$ cat src/rtl/board_pkg.sv
// Shared types and the per-cell LED decode for the board lights animator.
package board_pkg;

  typedef enum logic [1:0] {
    CELL_EMPTY = 2'b00,
    CELL_X     = 2'b01,
    CELL_O     = 2'b10,
    CELL_BOTH  = 2'b11
  } cell_t;

  typedef enum logic [1:0] {
    RES_PLAY = 2'b00,
    RES_WIN  = 2'b01,
    RES_TIE  = 2'b10,
    RES_RSVD = 2'b11
  } result_kind_t;

  typedef enum logic [1:0] {
    IDLE  = 2'b00,
    LOAD  = 2'b01,
    BLINK = 2'b10
  } lights_state_t;

  // Returns {o_led, x_led} for one cell; the caller replicates it across all CELLS.
  function automatic logic [1:0] decode_cells(input cell_t code);
    decode_cells = {(code == CELL_O) || (code == CELL_BOTH),
                    (code == CELL_X) || (code == CELL_BOTH)};
  endfunction

endpackage

$ cat src/rtl/board_lights_animator_timer.sv
// Blink pacing: prescaler down-counter feeding a toggle down-counter.
module lights_blink_timer
  import board_pkg::*;
#(
  parameter int BLINK_TOGGLES = 20,
  parameter int HOLD_CYCLES   = 1
) (
  input  logic clk,
  input  logic rst,
  input  logic start,
  output logic tick,
  output logic last
);

  localparam int TW = $clog2(BLINK_TOGGLES + 1);
  localparam int PW = (HOLD_CYCLES > 1) ? $clog2(HOLD_CYCLES) : 1;

  logic [TW-1:0] toggles_left;
  logic [PW-1:0] prescaler;

  // Idle when toggles_left is 0; both counters stop there instead of wrapping.
  assign tick = (toggles_left != '0) && (prescaler == '0);
  assign last = tick && (toggles_left == TW'(1));

  always_ff @(posedge clk) begin
    if (rst) begin
      toggles_left <= '0;
      prescaler    <= '0;
    end else if (start) begin
      toggles_left <= TW'(BLINK_TOGGLES);
      prescaler    <= PW'(HOLD_CYCLES - 1);
    end else if (toggles_left != '0) begin
      if (prescaler == '0) begin
        prescaler    <= PW'(HOLD_CYCLES - 1);
        toggles_left <= toggles_left - TW'(1);
      end else begin
        prescaler <= prescaler - PW'(1);
      end
    end
  end

endmodule

$ cat src/rtl/board_lights_animator.sv
// Board LED refresher: decodes cells to LEDs and blinks the result when the game ends.
//   state | meaning
//   IDLE  | lights held, waiting for refresh_req
//   LOAD  | drive decoded board, decide plain refresh or animation
//   BLINK | toggle result mask on each timer tick until the last one
module board_lights_animator
  import board_pkg::*;
#(
  parameter int CELLS         = 9,
  parameter int BLINK_TOGGLES = 20,
  parameter int HOLD_CYCLES   = 1,
  parameter bit CLEAR_AT_END  = 1'b1
) (
  input  logic                  clk,
  input  logic                  rst,
  input  logic                  refresh_req,
  input  logic [CELLS-1:0][1:0] cells,
  input  logic [1:0]            result_kind,
  input  logic                  win_player,
  input  logic [CELLS-1:0]      win_mask,
  output logic [2*CELLS-1:0]    lights,
  output logic                  refresh_done,
  output logic                  busy
);

  localparam int LW = 2 * CELLS;

  lights_state_t         state, state_n;
  logic [CELLS-1:0][1:0] cells_q;
  result_kind_t          kind_q;
  logic                  player_q;
  logic [CELLS-1:0]      win_q;
  logic [LW-1:0]         base_q, base_n, lights_n, decoded, toggle_mask;
  logic                  done_n, capture, start, tick, last;

  for (genvar i = 0; i < CELLS; i++) begin : g_dec
    assign {decoded[CELLS+i], decoded[i]} = decode_cells(cell_t'(cells_q[i]));
  end

  always_comb begin
    toggle_mask = '0;
    case (kind_q)
      RES_TIE: toggle_mask = '1;
      RES_WIN: toggle_mask = player_q ? {{CELLS{1'b0}}, win_q} : {win_q, {CELLS{1'b0}}};
      default: toggle_mask = '0;
    endcase
  end

  lights_blink_timer #(
    .BLINK_TOGGLES(BLINK_TOGGLES),
    .HOLD_CYCLES  (HOLD_CYCLES)
  ) u_timer (
    .clk  (clk),
    .rst  (rst),
    .start(start),
    .tick (tick),
    .last (last)
  );

  always_comb begin
    state_n  = state;
    lights_n = lights;
    base_n   = base_q;
    done_n   = 1'b0;
    capture  = 1'b0;
    start    = 1'b0;
    case (state)
      IDLE: begin
        if (refresh_req) begin
          capture = 1'b1;
          state_n = LOAD;
        end
      end
      LOAD: begin
        lights_n = decoded;
        base_n   = decoded;
        if ((kind_q == RES_WIN) || (kind_q == RES_TIE)) begin
          start   = 1'b1;
          state_n = BLINK;
        end else begin
          done_n  = 1'b1;
          state_n = IDLE;
        end
      end
      BLINK: begin
        if (tick) begin
          if (last) begin
            lights_n = CLEAR_AT_END ? '0 : base_q;
            done_n   = 1'b1;
            state_n  = IDLE;
          end else begin
            lights_n = lights ^ toggle_mask;
          end
        end
      end
      default: state_n = IDLE;
    endcase
  end

  always_ff @(posedge clk) begin
    if (rst) begin
      state        <= IDLE;
      lights       <= '0;
      refresh_done <= 1'b0;
      busy         <= 1'b0;
      base_q       <= '0;
      cells_q      <= '0;
      kind_q       <= RES_PLAY;
      player_q     <= 1'b0;
      win_q        <= '0;
    end else begin
      state        <= state_n;
      lights       <= lights_n;
      refresh_done <= done_n;
      busy         <= (state_n != IDLE);
      base_q       <= base_n;
      if (capture) begin
        cells_q  <= cells;
        kind_q   <= result_kind_t'(result_kind);
        player_q <= win_player;
        win_q    <= win_mask;
      end
    end
  end

endmodule

$ cat config.mk
export PLATFORM = ihp-sg13g2
export DESIGN_NAME = board_lights_animator
export DESIGN_NICKNAME = d
export VERILOG_FILES = /design/src/rtl/board_pkg.sv /design/src/rtl/board_lights_animator_timer.sv /design/src/rtl/board_lights_animator.sv
export SDC_FILE = /design/constraint.sdc
export NUM_CORES = 1
export LEC_CHECK = 0
export BUFFER_PORTS_ARGS = -buffer_cell sg13g2_buf_2
export CAP_MARGIN = 10
export CORE_MARGIN = 20
export CORE_UTILIZATION = 51
export DETAILED_ROUTE_END_ITERATION = 10
export GPL_TIMING_DRIVEN = 0
export PLACE_DENSITY = 0.78
export SYNTH_ARGS = -nofsm -noshare
export SYNTH_HDL_FRONTEND = slang
export SYNTH_SLANG_ARGS = --single-unit
$ cat constraint.sdc
create_clock -name clk -period 1.27 [get_ports clk]
set_clock_uncertainty 0.15 [all_clocks]
set_input_delay 0.381 -clock clk [delete_from_list [all_inputs] [get_ports clk]]
set_output_delay 0.381 -clock clk [all_outputs]
set_load 0.02 [all_outputs]
==> summary.txt, run 1 <==
Outcome
  • Outcome: finished with violations
  • Violated checks: fanout limit, setup timing

Power and ir drop
  • Max VDD drop: 5.89 mV
  • Leakage: 226 nW
  • Power Dens Cells: 668 nW/um^2

Floorplanning
  • Tap cells: 0
  • Core Rows: 26
  • Die ar.: 20,300 um^2
  • Initial Util: 0.534
  • Core Area: 10,000 um^2
  • Io pins: 53
  • Die height: 142 um
  • Die X: 142 um

Setup path
  • R2R Setup Slk: -190 ps
  • Worst Setup EP: lights[6]
  • Critical path origin: u_timer.toggles_left[1]
  • Setup crit end kind: flop
  • Arrival time at the worst endpoint: 1510 ps
  • Reg-to-reg endpoint: lights[6]
  • Worst EP required: 1320 ps
  • Worst reg2reg path depth: 11
  • Critical R2R Launch: u_timer.toggles_left[1]
  • Startpoint Class: flop
  • Worst Path Max Fanout: 3
  • WS Path Type: reg -> reg

Clock network
  • Root buf cell: buf_4
  • Clock-pin transition on the worst setup and hold timing paths: 30 ps
  • Clock latency on the worst-skew pair: 330 ps
  • Total CTS buffers: 17
  • H-Tree Depth: 4
  • CTS tree: done
  • Clock Tree Buf Depth: 2
  • Sink Count: 57

Synth
  • FF+latch count, synth: 57
  • Syn Area/Cell: 15.7 um^2
  • Post-synthesis sequential area ratio: 0.523
  • Mapped Cells: 340
  • Post-synth top area share: 0.523
  • Post-synth top area cell: dfrbpq_1
  • Synth cell types: 21
  • Mapped Area: 5340 um^2
  • Synth warn: 1
  • Ranking of synthesized cells by area: dfrbpq_1 52%, nand2_1 11%, a21oi_1 7.8%

Detailed routing
  • DRT Wirelength: 11,800 um
  • 1st-iter DRT viols: 198
  • Vias: 2,802
  • Post-DRT Antenna Nets: 0
  • First-pass DRT Iterations: 4
  • Via-to-Cell Ratio: 5.47
  • Average wire per standard cell: 23.1 um
  • DRC: 0

Placement
  • Port Buf Inserts: 51
  • Gpl congestion: 0.490
  • Dpl hpwl: 9000 um

Global route
  • Total gr overflow: 0
  • Antenna violations before repair: 0
  • Total track usage: 0.0832
  • First-pass GRT wire length: 18,300 um
  • Largest net degree at the start of global routing: 17
  • Vias in the first global route: 2,780

Timing
  • Max-fanout violation count: 1
  • Worst Tran Pin Value: 208 ps
  • Normalized max-slew margin: 0.917
  • Slew Viols, Final: 0
  • Hold Slack: 73.5 ps
  • Final Worst Setup Slack: -190 ps
  • Final Critical Period: 1460 ps
  • Final worst-path cycle share: 1.15
  • RSZ-0062 raised after global routing: true
  • Setup violations, final: 19
  • Final Hold Viols: 0
  • Fmax: 0.685 GHz

Layout
  • Commonest non-fill, non-tap cell in the layout: nand2_1
  • Final Util: 0.719
  • Share of post-route cells with drive strength above 1: 0.207
  • Sequential cell area: 2800 um^2
  • Multi-input logic area: 2140 um^2
  • Fill cells: 455
  • Synth-to-Final Area Change: 34.6%
  • Nets: 540
  • Commonest cells after routing, fill and taps aside: 78 x nand2_1, 59 x buf_2, 57 x tiehi
  • Ant. Diodes: 0

Job
  • Maxcap violations: 0

Hold path
  • Hold WC Path Type: in -> reg
==> logic make-up after synthesis <==
logic type / count (synthesis) / share of synthesized area
AND/OR/NAND/NOR: 114 / 0.167
other: 1 / 0.00136
AO/OA/AOI/OAI: 95 / 0.180
buffers and inverters: 55 / 0.0801
flip-flops: 57 / 0.523
XOR/XNOR: 18 / 0.0489
==> critical path, cell delays in order (launching register included) <==
cell      delay [ps]
dfrbpq_2         190
nor4_2           170
inv_1             60
o21ai_1          110
buf_4            140
buf_16            70
and2_1            90
buf_8             80
buf_16            70
buf_16            60
buf_2             70
a221oi_1          70
==> report_power, final <==
part,total [W],internal (W),switching (W)
registers,0.00268,0.00261,0.0000672
logic,0.000624,0.000287,0.000338
clock network,0.00150,0.000963,0.000537
==> layout make-up <==
| class | count | area share |
|---|---|---|
| clock buffer | 17 | 0.0545 |
| tie | 57 | 0.0575 |
| multi-input combinational | 227 | 0.298 |
| inverter | 29 | 0.0219 |
| clock inverter | 7 | 0.00530 |
| sequential | 57 | 0.390 |
| buffer | 25 | 0.0394 |
| timing repair buffer | 93 | 0.134 |
==> registers in the layout, indices dropped and copies added (netlist names) <==
| signal | cells |
|---|---|
| win_q | 9 |
| lights | 18 |
| cells_q | 18 |
| u_timer.toggles_left | 5 |
| refresh_done | 1 |
| state | 2 |
| busy | 1 |
| kind_q | 2 |
| player_q | 1 |
==> cell usage after synthesis (all sizes together) <==
cell type / n
inv: 29
nand2: 79
o21ai: 31
dfrbpq: 57
nand2b: 4
nor3: 4
nor2b: 14
xnor2: 18
a21oi: 46
or2: 1
buf: 26
nor4: 1
tiehi: 1
nor2: 7
a221oi: 18
and2: 3
nand3b: 1
==> repair_timing <==
item | in CTS | in global routing
setup endpoints to repair | 29 | 51
hold buffers | 0 | 0
cloned | 0 | 0
setup buffers | 12 | 7
gates resized for setup | 35 | 17
pin swaps | 12 | 8
==> routing by layer <==
metal,global-route usage,wire length (um),vias to the layer above
Metal5,0,0,-
Metal4,0.00164,728,0
Metal3,0.116,4470,108
Metal2,0.230,6620,1240
Metal1,-,-,1454
==> worst min-delay path by stage <==
stage | cells after the start | start | to
2_1_floorplan | 1 | u_timer.toggles_left[0] | u_timer.toggles_left[0]
4_1_cts | 3 | cells[5] | cells_q[5]
3_5_place_dp | 2 | cells_q[5] | cells_q[5]
6_report | 3 | cells[14] | cells_q[14]
5_1_grt | 3 | cells[9] | cells_q[9]
3_3_place_gp | 2 | cells_q[5] | cells_q[5]
==> stage by stage <==
stage	power (W)	setup slack (ps)	cells	cell area, um^2	setup TNS, ps
after global placement	0.00318	-102	447	6210	-1730
after floorplan	0.00303	11.8	396	5750	0
after CTS	0.00480	-192	507	7100	-2950
after detailed placement	0.00322	-859	472	6390	-16310
after global routing	0.00497	-268	512	7190	-4280
final	0.00480	-190	512	7190	-3050
(Power assumes the default switching activity.)
==> run 2: changes to the inputs <==
--- a/config.mk
+++ b/config.mk
@@ -11,6 +11,7 @@
 export CORE_UTILIZATION = 51
 export DETAILED_ROUTE_END_ITERATION = 10
 export GPL_TIMING_DRIVEN = 0
+export MAX_ROUTING_LAYER = Metal4
 export PLACE_DENSITY = 0.78
 export SYNTH_ARGS = -nofsm -noshare
 export SYNTH_HDL_FRONTEND = slang
==> run 2 against run 1 <==
  * The run still ends with fanout limit, setup timing unresolved
  * Cell area stayed put
  * Setup slack got worse by 6.1 ps
  * First-iteration DRC count rose by 7.6%
  * Routed wire length is 0.15% lower
  * Sequential power about the same
  * Global-route usage rose by 3.3 points
  * Critical endpoint is now lights[14]
  * Largest cell class unchanged
==> summary.txt, run 2 (synthesis results as in run 1) <==
Hold path
  • Hold depth: 3
  • Hold WC Path Type: in -> reg
  • Hold path endpoint: cells_q[14]
  • Min-Delay Startpoint: cells[14]

Setup path
  • Crit path buffers/inverters: 7
  • R2R Setup Slk: -200 ps
  • Critical-path cell list: nor4_2 > inv_1 > o21ai_1 > buf_4 > buf_16 > and2_1 > buf_8 > buf_16 > buf_16 > buf_16 > a221oi_1
  • WS Path Type: reg -> reg
  • Startpoint Class: flop
  • Critical R2R Launch: u_timer.toggles_left[1]
  • Worst reg2reg path depth: 11
  • Reg-to-reg endpoint: lights[14]
  • Worst path top cell family by delay: buffers and inverters
  • Worst Path Max Fanout: 8
  • Arrival time at the worst endpoint: 1510 ps
  • Worst EP required: 1320 ps
  • CP max stage cell: dfrbpq_2
  • Cell mode on critical path: buf_16
  • Setup crit end kind: flop
  • CP max stage delay: 190 ps

Clock network
  • Root buf cell: buf_4
  • Cts hold-fix bufs: 0
  • CTS tree: done
  • Total CTS buffers: 17
  • Clock Tree Buf Depth: 2
  • Sink Count: 57
  • Clock-pin transition on the worst setup and hold timing paths: 30 ps
  • H-Tree Depth: 4
  • Clock latency on the worst-skew pair: 330 ps

Floorplanning
  • Core Rows: 26
  • Core Area: 10,000 um^2
  • Die height: 142 um
  • Die ar.: 20,300 um^2
  • Initial Util: 0.534
  • Die X: 142 um
  • Io pins: 53
  • Tap cells: 0

Layout
  • Synth-to-Final Area Change: 34.6%
  • Leading registers by flop count: cells_q: 18 flops, lights: 18 flops, win_q: 9 flops
  • Share of post-route cells with drive strength above 1: 0.207
  • Sequential cell area: 2800 um^2
  • Fill cells: 455
  • Nets: 540
  • Final Util: 0.719
  • Ant. Diodes: 0
  • Commonest cells after routing, fill and taps aside: 78 x nand2_1, 59 x buf_2, 57 x tiehi
  • Multi-input logic area: 2140 um^2
  • Commonest non-fill, non-tap cell in the layout: nand2_1

Timing
  • Fmax: 0.682 GHz
  • Worst Tran Pin Value: 204 ps
  • Setup violations, final: 19
  • RSZ-0062 raised after global routing: true
  • Final worst-path cycle share: 1.15
  • Max-fanout violation count: 1
  • Normalized max-slew margin: 0.919
  • Final Worst Setup Slack: -196 ps
  • Slew Viols, Final: 0
  • Final Hold Viols: 0
  • Hold Slack: 70.6 ps
  • Setup TNS: -3220 ps
  • Final Critical Period: 1470 ps

Outcome
  • Outcome: finished with violations
  • Violated checks: fanout limit, setup timing

Placement
  • Gpl congestion: 0.604
  • Dpl hpwl: 9000 um
  • Port Buf Inserts: 51

Global route
  • Vias in the first global route: 2,799
  • Total track usage: 0.116
  • Total gr overflow: 0
  • Antenna violations before repair: 0
  • Largest net degree at the start of global routing: 17
  • First-pass GRT wire length: 18,400 um

Power and ir drop
  • Clock power frac: 0.313
  • P_sw: 0.000945 W
  • Max VDD drop: 5.89 mV
  • Sequential share of power: 0.557
  • P_int: 0.00386 W
  • Total power: 0.00481 W
  • Power Dens Cells: 669 nW/um^2
  • Leakage: 226 nW
  • Comb pwr share: 0.130
  • Sw Share: 0.197

Job
  • Maxcap violations: 0

Detailed routing
  • DRC: 0
  • Vias: 2,789
  • Post-DRT Antenna Nets: 0
  • First-pass DRT Iterations: 4
  • Average wire per standard cell: 23.0 um
  • DRT Wirelength: 11,800 um
  • Via-to-Cell Ratio: 5.45
  • 1st-iter DRT viols: 213
[run 2: layer usage]
metal | up-vias | share of wire | GRT usage | routed length, um
Metal3 | 90 | 0.38 | 0.115 | 4490
Metal1 | 1452 | - | - | -
Metal4 | 0 | 0.053 | 0.00164 | 621
Metal2 | 1247 | 0.57 | 0.233 | 6690
Metal5 | - | 0 | - | 0
[run 2: how the worst max path moves through the flow]
stage | startpoint | endpoint | slack, ps | cells after the start
6_report | u_timer.toggles_left[1] | lights[14] | -200 | 11
5_1_grt | u_timer.toggles_left[1] | lights[14] | -270 | 11
4_1_cts | u_timer.toggles_left[1] | lights[14] | -190 | 11
3_3_place_gp | u_timer.toggles_left[2] | lights[8] | -100 | 8
2_1_floorplan | u_timer.toggles_left[2] | lights[6] | 10 | 8
3_5_place_dp | u_timer.toggles_left[2] | lights[8] | -860 | 11
[run 2: cell type report]
cell class	instances	area share
tie cells	57	0.0575
inverters	29	0.0219
flip-flops and latches	57	0.390
clock buffers	17	0.0545
clock inverters	7	0.00530
plain buffers	25	0.0394
repair buffers	93	0.134
multi-input cells	227	0.298
[run 2: worst min-delay path, cell delays in order]
cell and delay, ps:
buf_2 60, nand2_1 30, a21oi_1 50
[run 2: through the flow]
stage,cell area [um^2],std cells,setup WS [ps]
4_1_cts,7100,507,-192
2_1_floorplan,5750,396,11.8
6_report,7190,512,-196
3_5_place_dp,6390,472,-859
3_3_place_gp,6210,447,-102
5_1_grt,7190,512,-268
[run 2: timing repair]
action | in CTS | in global routing
endpoints found under the setup margin | 29 | 51
setup buffers | 12 | 7
hold endpoints to repair | 0 | 0
resized for setup | 35 | 17
pin swaps | 12 | 7
[run 2: power groups by stage]
stage          registers, W  logic [W]  clock network [W]
6_report            0.00268   0.000625            0.00150
5_1_grt             0.00269   0.000683            0.00160
4_1_cts             0.00268   0.000601            0.00152
3_5_place_dp        0.00270   0.000523                  0
3_3_place_gp        0.00269   0.000487                  0
2_1_floorplan       0.00271   0.000326                  0
